===== config.mk =====
export PLATFORM = ihp-sg13g2
export DESIGN_NAME = if_id_stage_pipe
export DESIGN_NICKNAME = d
export VERILOG_FILES = /design/src/rtl/cpu_pipe_pkg.sv /design/src/rtl/pipe_slot_reg.sv /design/src/rtl/if_id_stage_pipe.sv
export SDC_FILE = /design/constraint.sdc
export NUM_CORES = 1
export LEC_CHECK = 0
export BUFFER_PORTS_ARGS = -buffer_cell sg13g2_buf_2
export CAP_MARGIN = 20
export CORE_UTILIZATION = 40
export CTS_CLUSTER_DIAMETER = 30
export CTS_CLUSTER_SIZE = 4
export DETAILED_ROUTE_END_ITERATION = 6
export GPL_TIMING_DRIVEN = 0
export MAX_ROUTING_LAYER = Metal4
export PLACE_DENSITY_LB_ADDON = 0.12
export SYNTH_ARGS = -nofsm -noshare
export SYNTH_HDL_FRONTEND = slang
export SYNTH_SLANG_ARGS = --single-unit

===== constraint.sdc =====
create_clock -name clk -period 1.3 [get_ports clk]
set_clock_uncertainty 0.1 [all_clocks]
set_input_delay 0.26 -clock clk [delete_from_list [all_inputs] [get_ports clk]]
set_output_delay 0.26 -clock clk [all_outputs]
set_load 0.005 [all_outputs]

===== src/rtl/cpu_pipe_pkg.sv =====
// Shared CPU pipeline definitions: datapath width, canonical NOP, the IF/ID
// payload record and the occupancy state of a pipeline boundary register.
package cpu_pipe_pkg;

  localparam int unsigned XLEN = 32;

  // addi x0, x0, 0
  localparam logic [XLEN-1:0] NOP_INSTR = 32'h0000_0013;

  typedef struct packed {
    logic [XLEN-1:0] pc;
    logic [XLEN-1:0] instr;
  } if_id_t;

  typedef enum logic [1:0] {
    EMPTY = 2'd0,
    FULL  = 2'd1,
    FULL2 = 2'd2
  } occ_state_e;

  // Occupancy state from the two slot valid bits (skid only ever fills behind out).
  function automatic occ_state_e occ_state(input logic out_v, input logic skid_v);
    if (skid_v)     return FULL2;
    else if (out_v) return FULL;
    else            return EMPTY;
  endfunction

endpackage


===== src/rtl/pipe_slot_reg.sv =====
// One pipeline slot: a valid bit plus a payload word, with load and clear.
// Clear takes priority over load; clear leaves the payload untouched.
module pipe_slot_reg #(
  parameter int unsigned  W       = 64,
  parameter logic [W-1:0] RST_VAL = '0
) (
  input  logic         clk,
  input  logic         reset_n,
  input  logic         load,
  input  logic         clear,
  input  logic [W-1:0] data_in,
  output logic         valid,
  output logic [W-1:0] data_out
);

  logic         valid_d, valid_q;
  logic [W-1:0] data_d, data_q;

  // Next-state: clear empties the slot, load captures a new payload.
  always_comb begin
    // NOTE: every signal gets a default before the conditions, so no path leaves it unassigned (no latch).
    valid_d = valid_q;
    data_d  = data_q;
    if (clear) begin
      valid_d = 1'b0;
    end else if (load) begin
      valid_d = 1'b1;
      data_d  = data_in;
    end
  end

  // Slot state register.
  always_ff @(posedge clk or negedge reset_n) begin
    // NOTE: the payload is reset as well as valid, because its reset value is observable on the outputs.
    if (!reset_n) begin
      valid_q <= 1'b0;
      data_q  <= RST_VAL;
    end else begin
      // NOTE: non-blocking assignments so every flop samples pre-edge values regardless of block order.
      valid_q <= valid_d;
      data_q  <= data_d;
    end
  end

  assign valid    = valid_q;
  assign data_out = data_q;

endmodule


===== src/rtl/if_id_stage_pipe.sv =====
// IF/ID pipeline boundary register with valid/ready handshake and flush.
// Carries {pc, instr} from fetch to decode; out_instr reads NOP while empty.
// Build option IF_ID_SKID_EN: adds a skid slot so in_ready comes from a flop
// instead of combinationally from out_ready (two entries of buffering).
module if_id_stage_pipe
  import cpu_pipe_pkg::*;
#(
  parameter int unsigned        PC_W      = XLEN,
  parameter int unsigned        INSTR_W   = XLEN,
  parameter logic [INSTR_W-1:0] NOP_INSTR = INSTR_W'(cpu_pipe_pkg::NOP_INSTR),
  parameter logic [PC_W-1:0]    RESET_PC  = '0
) (
  input  logic               clk,
  input  logic               reset_n,
  input  logic               in_valid,
  output logic               in_ready,
  input  logic [PC_W-1:0]    in_pc,
  input  logic [INSTR_W-1:0] in_instr,
  input  logic               flush,
  output logic               out_valid,
  input  logic               out_ready,
  output logic [PC_W-1:0]    out_pc,
  output logic [INSTR_W-1:0] out_instr,
  output logic [1:0]         occupancy
);

  localparam int unsigned W = PC_W + INSTR_W;

  logic         accept, consume;
  occ_state_e   cur_state;
  logic [W-1:0] in_payload;
  logic         out_load, out_clear, out_valid_q;
  logic [W-1:0] out_d, out_q;
  logic         skid_valid_q;

`ifdef IF_ID_SKID_EN
  logic         skid_load, skid_clear, skid_valid_d;
  logic [W-1:0] skid_q;
  logic         in_ready_d, in_ready_q;
`endif

  // Handshake decode and per-slot load/clear; flush overrides everything.
  always_comb begin
    in_payload = {in_pc, in_instr};
    accept     = in_valid & in_ready;
    consume    = out_valid_q & out_ready;
    cur_state  = occ_state(out_valid_q, skid_valid_q);
    out_load   = 1'b0;
    out_clear  = 1'b0;
    out_d      = in_payload;
`ifdef IF_ID_SKID_EN
    skid_load  = 1'b0;
    skid_clear = 1'b0;
`endif
    if (flush) begin
      // A consume on the same edge has already happened downstream; clearing covers it once.
      out_clear = 1'b1;
`ifdef IF_ID_SKID_EN
      skid_clear = 1'b1;
`endif
    end else begin
      case (cur_state)
        EMPTY: out_load = accept;
        FULL: begin
          if (accept && consume) begin
            out_load = 1'b1;
`ifdef IF_ID_SKID_EN
          end else if (accept) begin
            skid_load = 1'b1;
`endif
          end else if (consume) begin
            out_clear = 1'b1;
          end
        end
        FULL2: begin
`ifdef IF_ID_SKID_EN
          // Never accepts here; a consume promotes the skid entry.
          if (consume) begin
            out_load   = 1'b1;
            out_d      = skid_q;
            skid_clear = 1'b1;
          end
`endif
        end
        default: ;
      endcase
    end
  end

  pipe_slot_reg #(
    .W       (W),
    .RST_VAL ({RESET_PC, NOP_INSTR})
  ) u_out_slot (
    .clk      (clk),
    .reset_n  (reset_n),
    .load     (out_load),
    .clear    (out_clear),
    .data_in  (out_d),
    .valid    (out_valid_q),
    .data_out (out_q)
  );

`ifdef IF_ID_SKID_EN
  pipe_slot_reg #(
    .W       (W),
    .RST_VAL ({RESET_PC, NOP_INSTR})
  ) u_skid_slot (
    .clk      (clk),
    .reset_n  (reset_n),
    .load     (skid_load),
    .clear    (skid_clear),
    .data_in  (in_payload),
    .valid    (skid_valid_q),
    .data_out (skid_q)
  );

  // Registered ready: next cycle accepts exactly when the skid slot will be empty.
  always_comb begin
    skid_valid_d = skid_valid_q;
    if (skid_clear)     skid_valid_d = 1'b0;
    else if (skid_load) skid_valid_d = 1'b1;
    in_ready_d = ~skid_valid_d;
  end

  // in_ready flop; low in reset, high from the first edge after release.
  always_ff @(posedge clk or negedge reset_n) begin
    if (!reset_n) in_ready_q <= 1'b0;
    else          in_ready_q <= in_ready_d;
  end

  assign in_ready = in_ready_q;
`else
  logic alive_d, alive_q;

  assign skid_valid_q = 1'b0;

  // Out-of-reset marker so in_ready stays low until the first edge after release.
  always_comb begin
    alive_d = 1'b1;
  end

  // Out-of-reset flop.
  always_ff @(posedge clk or negedge reset_n) begin
    if (!reset_n) alive_q <= 1'b0;
    else          alive_q <= alive_d;
  end

  assign in_ready = alive_q & (~out_valid_q | out_ready);
`endif

  assign out_valid = out_valid_q;
  assign out_pc    = out_q[W-1:INSTR_W];
  assign out_instr = out_valid_q ? out_q[INSTR_W-1:0] : NOP_INSTR;
  assign occupancy = {1'b0, out_valid_q} + {1'b0, skid_valid_q};

endmodule


# [After elaboration in Yosys (flattened, before gate mapping)]
# Cells that the tools add are included.
[totals] word_cells=25 register_bits=66 output_inout_bits=68 inputBits=69
[classes] n_mux=11 n_bitwise=6 n_reduce_logical=4 eq_ne=1
[ops] cell="two-way mux 32 bit" count=1
[ops] cell="two-way mux 1 bit" count=9
[ops] cell="bitwise AND 1 bit" count=3
[ops] cell="equality test 2 x 1 -> 1 bit (second input constant)" count=1
[ops] cell="zero test 2 bit" count=1
[ops] cell="inverter 1 bit" count=2
[ops] cell="case mux 1 bit (2 select lines)" count=1
[ops] cell="AND reduction 2 bit" count=1
[ops] cell="nonzero test 2 bit" count=1
[ops] cell="logical AND 1 bit" count=1
[ops] cell="bitwise OR 1 bit" count=1

# [Logic depth before layout (Yosys ltp)]
# Gate-level depths: netlist (run 1).
[logic_depth] depth_word=10 mapped_depth=6 depth_no_buf=3

# [Cells and area by module]
# From an unflattened synthesis (run 1), not the netlist that was laid out.
[unflattened] cells_unflattened=191 area_unflattened_um2=5207.3
[by_module_without_submodules] mod="pipe_slot_reg" seq_area_each_um2=3184.3 n_inst=1 area_per_inst_um2=4701.1 cells_per_inst=145
[by_module_without_submodules] mod="if_id_stage_pipe" seq_area_each_um2=49.0 n_inst=1 area_per_inst_um2=506.2 cells_per_inst=46

# [Worst setup path after synthesis (run 1)]
# No wires, ideal clock.
[synth_timing] kind="input -> register" from="input port out_ready" to="register u_out_slot.data_q[0] (netlist: u_out_slot.data_out[0])" setup_time_ns=0.122 t_required_ns=1.078 path_stages=5 n_path_buf=2 t_arrival_ns=0.843 setup_slack_ns=0.235 cell_sequence="nand2b_1 -> nand4_1 -> buf_4 -> buf_4 -> mux2_1"
[synth_between] elab_chain_cells=9 elab_cells_between_ends=14 cone_classes="mux (7); bitwise (5); reduce/logical (2)"
[synth_lines] item="from (decl)" line="if_id_stage_pipe.sv:21" source="input logic out_ready,"
[synth_lines] item="bitwise OR 1 bit" line="if_id_stage_pipe.sv:148" source="assign in_ready = alive_q & (~out_valid_q | out_ready);"
[synth_lines] item="bitwise AND 1 bit" line="if_id_stage_pipe.sv:148"
[synth_lines] item="bitwise AND 1 bit" line="if_id_stage_pipe.sv:45" source="accept = in_valid & in_ready;"
[synth_lines] item="logical AND 1 bit" line="if_id_stage_pipe.sv:65" source="if (accept && consume) begin"
[synth_lines] item="two-way mux 1 bit" line="if_id_stage_pipe.sv:65"
[synth_lines] item="two-way mux 1 bit" line="if_id_stage_pipe.sv:62" source="case (cur_state)"
[synth_lines] item="two-way mux 1 bit" line="if_id_stage_pipe.sv:55" source="if (flush) begin"
[synth_lines] item="inverter 1 bit (no source line)"
[synth_lines] item="AND reduction 2 bit (no source line) *"
[synth_lines] item="to (signal assigned)" line="pipe_slot_reg.sv:41" source="data_q <= data_d;"
[synth_lines] item="to (decl)" line="pipe_slot_reg.sv:17" source="logic [W-1:0] data_d, data_q;"
# Every way passes the cells marked *; elsewhere a longest branch is shown, timed or not.
# A chain may end at the register's enable or synchronous reset.

# [Worst setup path in the final report (run 1)]
[layout_timing] from="register u_out_slot.valid_q (netlist: u_out_slot.valid)" to="output port out_instr[30]"
[layout_between] elab_chain_cells=1
[layout_lines] item="from (decl)" line="pipe_slot_reg.sv:16" source="logic valid_d, valid_q;"
[layout_lines] item="from (signal assigned)" line="pipe_slot_reg.sv:40" source="valid_q <= valid_d;"
[layout_lines] item="two-way mux 32 bit" line="if_id_stage_pipe.sv:153" source="assign out_instr = out_valid_q ? out_q[INSTR_W-1:0] : NOP_INSTR;"
[layout_lines] item="to (decl)" line="if_id_stage_pipe.sv:23" source="output logic [INSTR_W-1:0] out_instr,"
# Every way passes these cells.

==> out/qor_table.md, run 1 <==
| Quantity | Reported |
|:---|:---|
| Outcome | finished, violations left |
| Violations in the final reports | fanout limit |
| Post-synthesis mux area share | 22.65% |
| # DRC | 0 |
| Yosys reg bits | 66 |
| Cell internal power dissipation | 0.004776 W |
| Violation count after the first detailed-routing iteration | 48 |
| Final number of max-transition violations | 0 |
| Die footprint | 21970 µm² |
| Utilization after layout | 65.71% |
| Net count of the finished layout | 515 |
| Highest ir drop seen on vdd | 12.79 mV |
| Post-Syn Nets | 286 |
| Cell leakage power | 345.5 nW |
| Clock-pin slew on the worst setup and hold paths | 0.03 ns |
| Mapped Cells | 217 |
| Simple-gate area share of the yosys netlist | 6.122% |
| Xor/xnor cell area share of the yosys netlist | 0% |
| First drt pass iteration count | 4 |
| Post-route total power | 0.005753 W |
| Clock tree from TritonCTS | done |
| Syn-to-layout area delta | 58.46% |
| GPL Wtd Cong | 0.6779 |
| Logic pwr share | 14.9% |
| Critical hold path startpoint | in_pc[18] |
| Via count | 2219 |
| Number of max-fanout violations in the final report | 1 |
| Launching point of the worst reg2reg path | u_out_slot.valid$_DFFE_PN0P_ |
| Worst slew slack as a fraction of its limit | 90.40% |
| Clock sink count | 66 |
| Critical path peak fanout | 8 |
| CP Launch Point | u_out_slot.valid$_DFFE_PN0P_ |
| Horizontal die dimension | 148.2 µm |
| Vertical die dimension | 148.2 µm |
| Most frequent cells in the layout | buf_2, dfrbpq_1, mux2_1 |
| Required arrival time at the worst endpoint | 0.94 ns |
| H-tree Lvls | 4 |
| Flop pwr share | 58.1% |
| CP startpoint kind | flop |
| Crit path time final | 1.275 ns |
| Final Cell Area | 8125 µm² |
| Per-cell via count in the routed design | 4.845 |
| Core footprint | 12370 µm² |
| Inserted tap cell count | 0 |
| Source-to-sink clock delay at the later pin of the worst-skew pair | 0.33 ns |
| Flop2flop setup slack | 0.06 ns |
| MaxCap Viol Count | 0 |
| Worst Setup End Kind | primary output |
| Post-synthesis compound-gate area fraction | 0.1769% |
| Final Setup Violations | 0 |
| Remaining number of nets flagged by the antenna check after routing | 0 |
| WL final | 11730 µm |
| Proportion of power drawn by the clock network | 27.0% |
| Combined global-route utilization of all metal layers | 9.423% |
| First-pass GRT wire length | 15840 µm |
| Number of library cell types mapped by synthesis | 13 |
| Seq/Total Area, Yosys | 63.06% |
| Number of warning messages in the yosys log | 1 |
| Type of the worst setup path | flop to primary output |
| Net load switching power | 0.0009765 W |
| Number of cell rows | 29 |
| Combinational family with the most area after synthesis | multiplexers |
| Hold crit path type | input port to flop |
| WL per Instance | 25.61 µm |
| Vias in the first global route | 2340 |
| Cell Pwr Density | 708.1 nW/µm² |
| Mapped Avg Cell Area | 23.63 µm² |
| Antenna violations before repair | 0 |
| Final clock period utilization by the worst path | 98.10% |
| Hold Violations, Final | 0 |
| Actual transition at the worst max-transition pin | 0.2407 ns |
| Fraction of layout cells with a size suffix above 1 | 37.77% |
| Final HPWL from detailed placement | 8414 µm |
| Post-Synthesis Cell Area | 5127 µm² |
| Placed inst area | 6497 µm² |
| TritonCTS Buffers | 17 |
| Buffer cell driving the clock tree root | buf_4 |
| Count of port buffers added during placement | 135 |
| Leading cell type in the layout, fill and taps excluded | buf_2 |
| Net Sw Frac | 16.97% |
| Effective utilization at floorplan | 41.47% |
| Overflow after GRT | 0 |
| Max Clk Rate | 0.7842 GHz |
| Arrival time of the worst setup path | 0.92 ns |
| Antenna cell count | 0 |
| I/O pin count | 137 |
| Unrepaired setup endpoints after global routing | yes |
| Number of buffers on the longest clock path | 2 |
| Largest net degree at the start of global routing | 17 |
-- power by group through the flow --
stage | logic (W) | registers (W) | clock network [W]
after floorplan | 0.000374 | 0.00333 | 0
after global placement | 0.000692 | 0.00336 | 0
after detailed placement | 0.000716 | 0.00336 | 0
after CTS | 0.000742 | 0.00335 | 0.00158
after global routing | 0.000935 | 0.00338 | 0.00169
final | 0.000857 | 0.00334 | 0.00155
-- kinds of logic (layout without fill, tap and decap cells) --
family                 Yosys count  count (layout)
AO/OA/AOI/OAI                    1               1
AND/OR/NAND/NOR                 35              35
other                            2               2
flip-flops                      66              66
multiplexers                    64              64
buffers and inverters           49             290
-- layer usage --
layer   part of all wire [%]  up-vias  global-route usage [%]  wire (µm)
Metal5                     0        -                       -          0
Metal4                   1.0        0                       0        121
Metal3                    46       11                   11.76       5367
Metal2                    53      995                   15.81       6238
Metal1                     -     1213                       -          -
-- critical path: stages, from the launching register on --
cell,delay [ns]
dfrbpq_2,0.19
buf_8,0.09
buf_16,0.07
buf_16,0.06
and2_1,0.08
buf_2,0.08
-- stage by stage --
| stage | setup WS (ns) | hold WS (ns) | std cells | setup TNS, ns |
|---|---|---|---|---|
| 2_1_floorplan | 0.2351 | 0.1970 | 217 | 0 |
| 3_3_place_gp | -0.1540 | 0.2065 | 352 | -9.212 |
| 3_5_place_dp | -0.3883 | 0.2080 | 372 | -17.08 |
| 4_1_cts | -0.01181 | 0.002246 | 405 | -0.09004 |
| 5_1_grt | -0.04960 | 0.0002240 | 458 | -1.082 |
| 6_report | 0.02476 | 0.02419 | 458 | 0 |
-- layout make-up --
cell class	count	area (µm²)
fill	586	4240
sequential	66	3235
timing repair buffer	210	2433
multi-input combinational	100	1484
buffer	45	468.1
clock buffer	17	391.9
clock inverter	14	76.20
inverter	4	21.77
tie	2	14.52
-- state kept, by name, summed over array words and instances, names as in the netlist --
| register | flops |
|---|---|
| alive_q | 1 |
| u_out_slot.valid | 1 |
| u_out_slot.data_out | 64 |
-- synthesized netlist by cell type --
cell	count	area (µm²)
inv_1	4	21.77
buf_4	6	87.09
o21ai_1	1	9.072
buf_1	37	268.5
tiehi	1	7.258
nand2b_1	1	9.072
nand2_1	3	21.77
tielo	1	7.258
buf_2	2	18.14
mux2_1	64	1161
dfrbpq_1	66	3233
nand4_1	1	10.89
and2_1	30	272.2
-- repair_timing --
| item | CTS | global route |
|---|---|---|
| gates resized for setup | 28 | 10 |
| endpoints found under the hold margin | 1 | 51 |
| endpoints found under the setup margin | 74 | 66 |
| hold buffers | 1 | 51 |
| pin swaps | 0 | 1 |
| setup buffers | 1 | 3 |
-- worst paths after layout --
path                                                  endpoint  cells after the start
max                                              out_instr[30]                      5
min                        u_out_slot.data_out[50]$_DFFE_PN0P_                      2
min in group asynchronous  u_out_slot.data_out[22]$_DFFE_PN0P_                      2
max in group asynchronous  u_out_slot.data_out[58]$_DFFE_PN0P_                      5
max reg2reg                u_out_slot.data_out[37]$_DFFE_PN0P_                      8
min reg2reg                u_out_slot.data_out[33]$_DFFE_PN0P_                      1
Power figures use the tool's default switching activity.
==> run 2, diff against run 1 <==
--- a/config.mk
+++ b/config.mk
@@ -14,6 +14,7 @@
 export GPL_TIMING_DRIVEN = 0
 export MAX_ROUTING_LAYER = Metal4
 export PLACE_DENSITY_LB_ADDON = 0.12
+export REMOVE_ABC_BUFFERS = 1
 export SYNTH_ARGS = -nofsm -noshare
 export SYNTH_HDL_FRONTEND = slang
 export SYNTH_SLANG_ARGS = --single-unit
==> run 2 against run 1 <==
The run still ends with fanout limit unresolved. Final cell count is 15% lower. Clock power hardly changed. Utilization is 7.6 points lower. Die area stayed put. Sequential share of layout area is 5.2 points higher. Worst hold slack worse by 0.0027 ns. Sequential power hardly changed. Count of clock-buffer cells in the layout stayed put. Critical endpoint is now u_out_slot.data_out[8]$_DFFE_PN0P_.
==> out/qor_table.md, run 2 (synthesized netlist as in run 1, its figures left out) <==
| Quantity | Reported |
|:---|:---|
| Antenna cell count | 0 |
| # DRC | 0 |
| Hold-critical path depth | 2 |
| GPL Wtd Cong | 0.6841 |
| Remaining number of nets flagged by the antenna check after routing | 0 |
| Actual transition at the worst max-transition pin | 0.2362 ns |
| Final Setup Violations | 0 |
| TritonCTS Buffers | 17 |
| Effective utilization at floorplan | 41.47% |
| Clock tree from TritonCTS | done |
| Final number of max-transition violations | 0 |
| Final HPWL from detailed placement | 8339 µm |
| Unrepaired setup endpoints after global routing | yes |
| CP Launch Point | flush |
| Leading cell type in the layout, fill and taps excluded | buf_2 |
| Cell leakage power | 383.7 nW |
| Buffer cell driving the clock tree root | buf_4 |
| Vertical die dimension | 148.2 µm |
| Fraction of layout cells with a size suffix above 1 | 44.07% |
| H-tree Lvls | 4 |
| Largest net degree at the start of global routing | 17 |
| Max FFs per register | 64 |
| I/O pin count | 137 |
| Critical hold path startpoint | in_pc[1] |
| Final clock period utilization by the worst path | 96.49% |
| Number of cell rows | 29 |
| CP startpoint kind | input port |
| Core footprint | 12370 µm² |
| Logic depth of the worst register-to-register path | 6 |
| Post-route setup slack | 0.04568 ns |
| Antenna violations before repair | 0 |
| Most frequent cells in the layout | buf_2, dfrbpq_1, mux2_1 |
| MaxCap Viol Count | 0 |
| Worst Setup End Kind | flop |
| Highest ir drop seen on vdd | 10.64 mV |
| Die footprint | 21970 µm² |
| Worst slew slack as a fraction of its limit | 90.58% |
| Violation count after the first detailed-routing iteration | 62 |
| Combined global-route utilization of all metal layers | 9.341% |
| Arrival time of the worst setup path | 1.36 ns |
| Source-to-sink clock delay at the later pin of the worst-skew pair | 0.33 ns |
| Crit path time final | 1.254 ns |
| Cell Pwr Density | 777.2 nW/µm² |
| Via count | 1946 |
| Layout fillers | 653 |
| Hold crit path type | input port to flop |
| Launching point of the worst reg2reg path | u_out_slot.valid$_DFFE_PN0P_ |
| First-pass GRT wire length | 15840 µm |
| Count of port buffers added during placement | 135 |
| Type of the worst setup path | input port to flop |
| Worst hold slack across all endpoints | 0.02147 ns |
| Hold Violations, Final | 0 |
| Syn-to-layout area delta | 40.13% |
| Critical path peak fanout | 8 |
| Vias in the first global route | 2248 |
| Per-cell via count in the routed design | 5.015 |
| Net count of the finished layout | 445 |
| Clock-pin slew on the worst setup and hold paths | 0.03 ns |
| WL per Instance | 28.11 µm |
| Max Clk Rate | 0.7972 GHz |
| Number of max-fanout violations in the final report | 1 |
| Violations in the final reports | fanout limit |
| Clock sink count | 66 |
| Required arrival time at the worst endpoint | 1.41 ns |
| Outcome | finished, violations left |
| Setup TNS after final layout | 0 ns |
| Overflow after GRT | 0 |
| First drt pass iteration count | 4 |
| Inserted tap cell count | 0 |
| Pre-CTS worst setup slack | -0.5436 ns |
| Number of buffers on the longest clock path | 2 |
| Horizontal die dimension | 148.2 µm |
| WL final | 10910 µm |
## run 2: cell types whose count changed in the layout (fill, tap and decap cells not counted)
cell | before | now
buf_1 | 48 | 14
buf_16 | 5 | 0
buf_2 | 137 | 140
buf_4 | 9 | 2
buf_8 | 21 | 27
dlygate4sd3_1 | 52 | 19
nand2b_1 | 1 | 0
nand2b_2 | 0 | 1
## run 2: worst max-delay path, cell delays in order
cell,delay [ns]
dlygate4sd3_1,0.37
buf_2,0.08
inv_1,0.03
nand4_1,0.16
buf_2,0.14
buf_2,0.15
mux2_1,0.17
## run 2: final timing paths
path	end	slack (ns)
max	u_out_slot.data_out[8]$_DFFE_PN0P_	0.05
min	u_out_slot.data_out[33]$_DFFE_PN0P_	0.02
max reg2reg	u_out_slot.data_out[8]$_DFFE_PN0P_	0.13
min reg2reg	u_out_slot.data_out[32]$_DFFE_PN0P_	0.22
max in group asynchronous	u_out_slot.data_out[19]$_DFFE_PN0P_	0.18
min in group asynchronous	u_out_slot.data_out[51]$_DFFE_PN0P_	0.13
## run 2: repair_timing
item,CTS,global route
setup endpoints to repair,92,36
pin swaps,0,1
hold buffers,1,18
setup buffers,3,3
endpoints found under the hold margin,1,18
resized for setup,30,6
## run 2: area by class of cell
cell class                 count  area, µm²  area share [%]
clock buffer                  17      391.9           5.455
clock inverter                14      76.20           1.061
inverter                       4      21.77          0.3030
multi-input combinational    100       1490           20.73
sequential                    66       3235           45.03
tie                            2      14.52          0.2020
timing repair buffer         185       1956           27.22
## run 2: report_power, final
part	total, W	switching [W]	internal [W]
sequential	0.00335	0.000125	0.00322
combinational	0.000683	0.000220	0.000463
clock	0.00155	0.000593	0.000958
total	0.00558	0.000938	0.00465
## run 2: through the flow
step | std cells | total power (W) | area, µm² | util (%)
after floorplan | 172 | 0.003662 | 4754 | -
after global placement | 307 | 0.004036 | 5978 | 48.35
after detailed placement | 333 | 0.003995 | 6167 | 49.88
after CTS | 367 | 0.005582 | 6789 | 54.91
after global routing | 388 | 0.005807 | 7185 | 58.11
final | 388 | 0.005584 | 7185 | 58.11
## run 2: per-layer routing
layer	track usage, %	vias to the layer above	routed length, µm
Metal3	11.20	4	5015
Metal5	-	-	0
Metal4	0	0	18
Metal1	-	1070	-
Metal2	16.27	872	5873
==> run 3, diff against run 2 <==
==> constraint.sdc (replaced) <==
create_clock -name clk -period 1.1 [get_ports clk]
set_clock_uncertainty 0.1 [all_clocks]
set_input_delay 0.22 -clock clk [delete_from_list [all_inputs] [get_ports clk]]
set_output_delay 0.22 -clock clk [all_outputs]
set_load 0.005 [all_outputs]
==> run 3 against run 2 <==
The run ends with fanout limit, setup timing unresolved. Worst hold slack better by 0.015 ns. Critical endpoint is now out_instr[27]. Cell area is 20% higher. Global-route usage is 1.4 points higher. Register-to-register slack worse by 0.21 ns. Flip-flop and latch count stayed put.
==> out/qor_table.md, run 3 (synthesized netlist as in run 1, its figures left out) <==
| Quantity | Reported |
|:---|:---|
| Outcome | finished, violations left |
| Violations in the final reports | fanout limit, setup timing |
| Worst Setup End Kind | primary output |
| Number of buffers on the longest clock path | 2 |
| Pre-CTS worst setup slack | -0.7436 ns |
| Buffer cell driving the clock tree root | buf_4 |
| Vias in the first global route | 2548 |
| Family with the most delay on the worst path | buffers and inverters |
| Actual transition at the worst max-transition pin | 0.2375 ns |
| Net count of the finished layout | 504 |
| Cell leakage power | 332.0 nW |
| I/O pin count | 137 |
| Metal2 wire length | 7080 µm |
| Final number of max-transition violations | 0 |
| Worst slew slack as a fraction of its limit | 90.53% |
| Min-Delay Endpoint | u_out_slot.valid$_DFFE_PN0P_ |
| Required arrival time at the worst endpoint | 0.78 ns |
| CP Buf/Inv Count | 3 |
| Flop2flop setup slack | -0.08 ns |
| Antenna cell count | 0 |
| Logic depth of the worst register-to-register path | 8 |
| Die footprint | 21970 µm² |
| Core footprint | 12370 µm² |
| Unrepaired setup endpoints after global routing | yes |
| Final HPWL from detailed placement | 8339 µm |
| Cell Pwr Density | 790.5 nW/µm² |
| WL final | 12350 µm |
| Non-filler cells, final | 447 |
| Worst hold slack across all endpoints | 0.03652 ns |
| Source-to-sink clock delay at the later pin of the worst-skew pair | 0.33 ns |
| Most frequent cells in the layout | buf_2, dfrbpq_1, dlygate4sd3_1 |
| Effective utilization at floorplan | 41.47% |
| Utilization after layout | 69.89% |
| Critical path peak fanout | 8 |
| Library cell contributing the largest single delay on the critical path | dfrbpq_2 |
| Max Clk Rate | 0.8181 GHz |
| Highest ir drop seen on vdd | 14.59 mV |
| Hold Violations, Final | 0 |
| WL per Instance | 27.63 µm |
| H-tree Lvls | 4 |
| Cell repeated most along the worst path | buf_2 |
| Arrival time of the worst setup path | 0.90 ns |
| Overflow after GRT | 0 |
| First drt pass iteration count | 3 |
| Via count | 2197 |
| Fraction of layout cells with a size suffix above 1 | 42.95% |
| MaxCap Viol Count | 0 |
| Syn-to-layout area delta | 68.54% |
| Launching point of the worst reg2reg path | u_out_slot.valid$_DFFE_PN0P_ |
| List of cells traversed by the critical path | buf_2, buf_8, and2_1, buf_2 |
| Detail Route Metal4 WL | 8 µm |
| Combined global-route utilization of all metal layers | 10.71% |
| Horizontal die dimension | 148.2 µm |
| Vertical die dimension | 148.2 µm |
| TritonCTS Buffers | 17 |
| Placed instance count | 333 |
| Remaining number of nets flagged by the antenna check after routing | 0 |
| Violation count after the first detailed-routing iteration | 86 |
| # DRC | 0 |
| Hold crit path type | input port to flop |
| Critical R2R Capture | u_out_slot.data_out[38]$_DFFE_PN0P_ |
| Type of the worst setup path | flop to primary output |
| Per-cell via count in the routed design | 4.915 |
| Final clock period utilization by the worst path | 111.1% |
| Clock sink count | 66 |
| Critical hold path startpoint | out_ready |
| Clock tree from TritonCTS | done |
| GPL Wtd Cong | 0.6841 |
| Antenna violations before repair | 0 |
| Final Setup Violations | 98 |
| CP startpoint kind | flop |
| Post-route setup slack | -0.1223 ns |
| Delay contributed by the slowest stage of the critical path | 0.23 ns |
| Inserted tap cell count | 0 |
| Hold-critical path depth | 3 |
| Max FFs per register | 64 |
| First-pass GRT wire length | 18340 µm |
| Leading cell type in the layout, fill and taps excluded | buf_2 |
| Post-route total power | 0.006831 W |
| Count of port buffers added during placement | 135 |
| Number of cell rows | 29 |
| Clock-pin slew on the worst setup and hold paths | 0.03 ns |
| WL Metal3 | 5260 µm |
| Largest net degree at the start of global routing | 17 |
| Number of max-fanout violations in the final report | 1 |
| Crit path time final | 1.222 ns |
## run 3: cell count changes in the layout (fill, tap and decap cells not counted), sizes merged
| cell | delta |
|---|---|
| dlygate4sd3 | +46 |
| buf | +13 |
## run 3: cell type report
class	count	area (µm²)
clock inverter	14	76.20
inverter	4	21.77
clock buffer	17	391.9
multi-input combinational	100	1501
sequential	66	3235
tie	2	14.52
timing repair buffer	244	3402
fill	531	3723
## run 3: worst min-delay path, stage by stage
cell      delay [ns]
buf_2           0.05
nand2b_2        0.09
o21ai_1         0.06
## run 3: power by group
| group | internal, W | switching (W) |
|---|---|---|
| combinational | 0.000723 | 0.000303 |
| sequential | 0.00381 | 0.000156 |
| clock | 0.00113 | 0.000706 |
## run 3: metal layers
layer / share of wire (%) / GRT usage [%] / vias up
Metal3: 43 / 11.71 / 6
Metal4: 0.065 / 0 / 0
Metal5: 0 / - / -
Metal2: 57 / 20.11 / 1001
Metal1: - / - / 1190
## run 3: stage by stage
stage | cell area, µm² | TNS, ns
floorplan | 4754 | -176.99
global placement | 5978 | -283.31
detailed placement | 6167 | -41.24
CTS | 8357 | -8.595
global route | 8642 | -12.29
finish | 8642 | -7.515
## run 3: what timing repair did
action,4_1_cts,5_1_grt
endpoints found under the hold margin,64,1
setup buffers,13,7
endpoints found under the setup margin,116,100
pin swaps,5,1
resized for setup,64,18
hold buffers,64,1
## run 3: worst max-delay path by stage
stage	depth (start not counted)	end	start
floorplan	3	u_out_slot.data_out[0]$_DFFE_PN1P_	u_out_slot.valid$_DFFE_PN0P_
global placement	3	u_out_slot.data_out[52]$_DFFE_PN0P_	u_out_slot.valid$_DFFE_PN0P_
detailed placement	8	u_out_slot.data_out[57]$_DFFE_PN0P_	u_out_slot.valid$_DFFE_PN0P_
CTS	4	in_ready	u_out_slot.valid$_DFFE_PN0P_
global route	4	out_instr[28]	u_out_slot.valid$_DFFE_PN0P_
finish	4	out_instr[27]	u_out_slot.valid$_DFFE_PN0P_
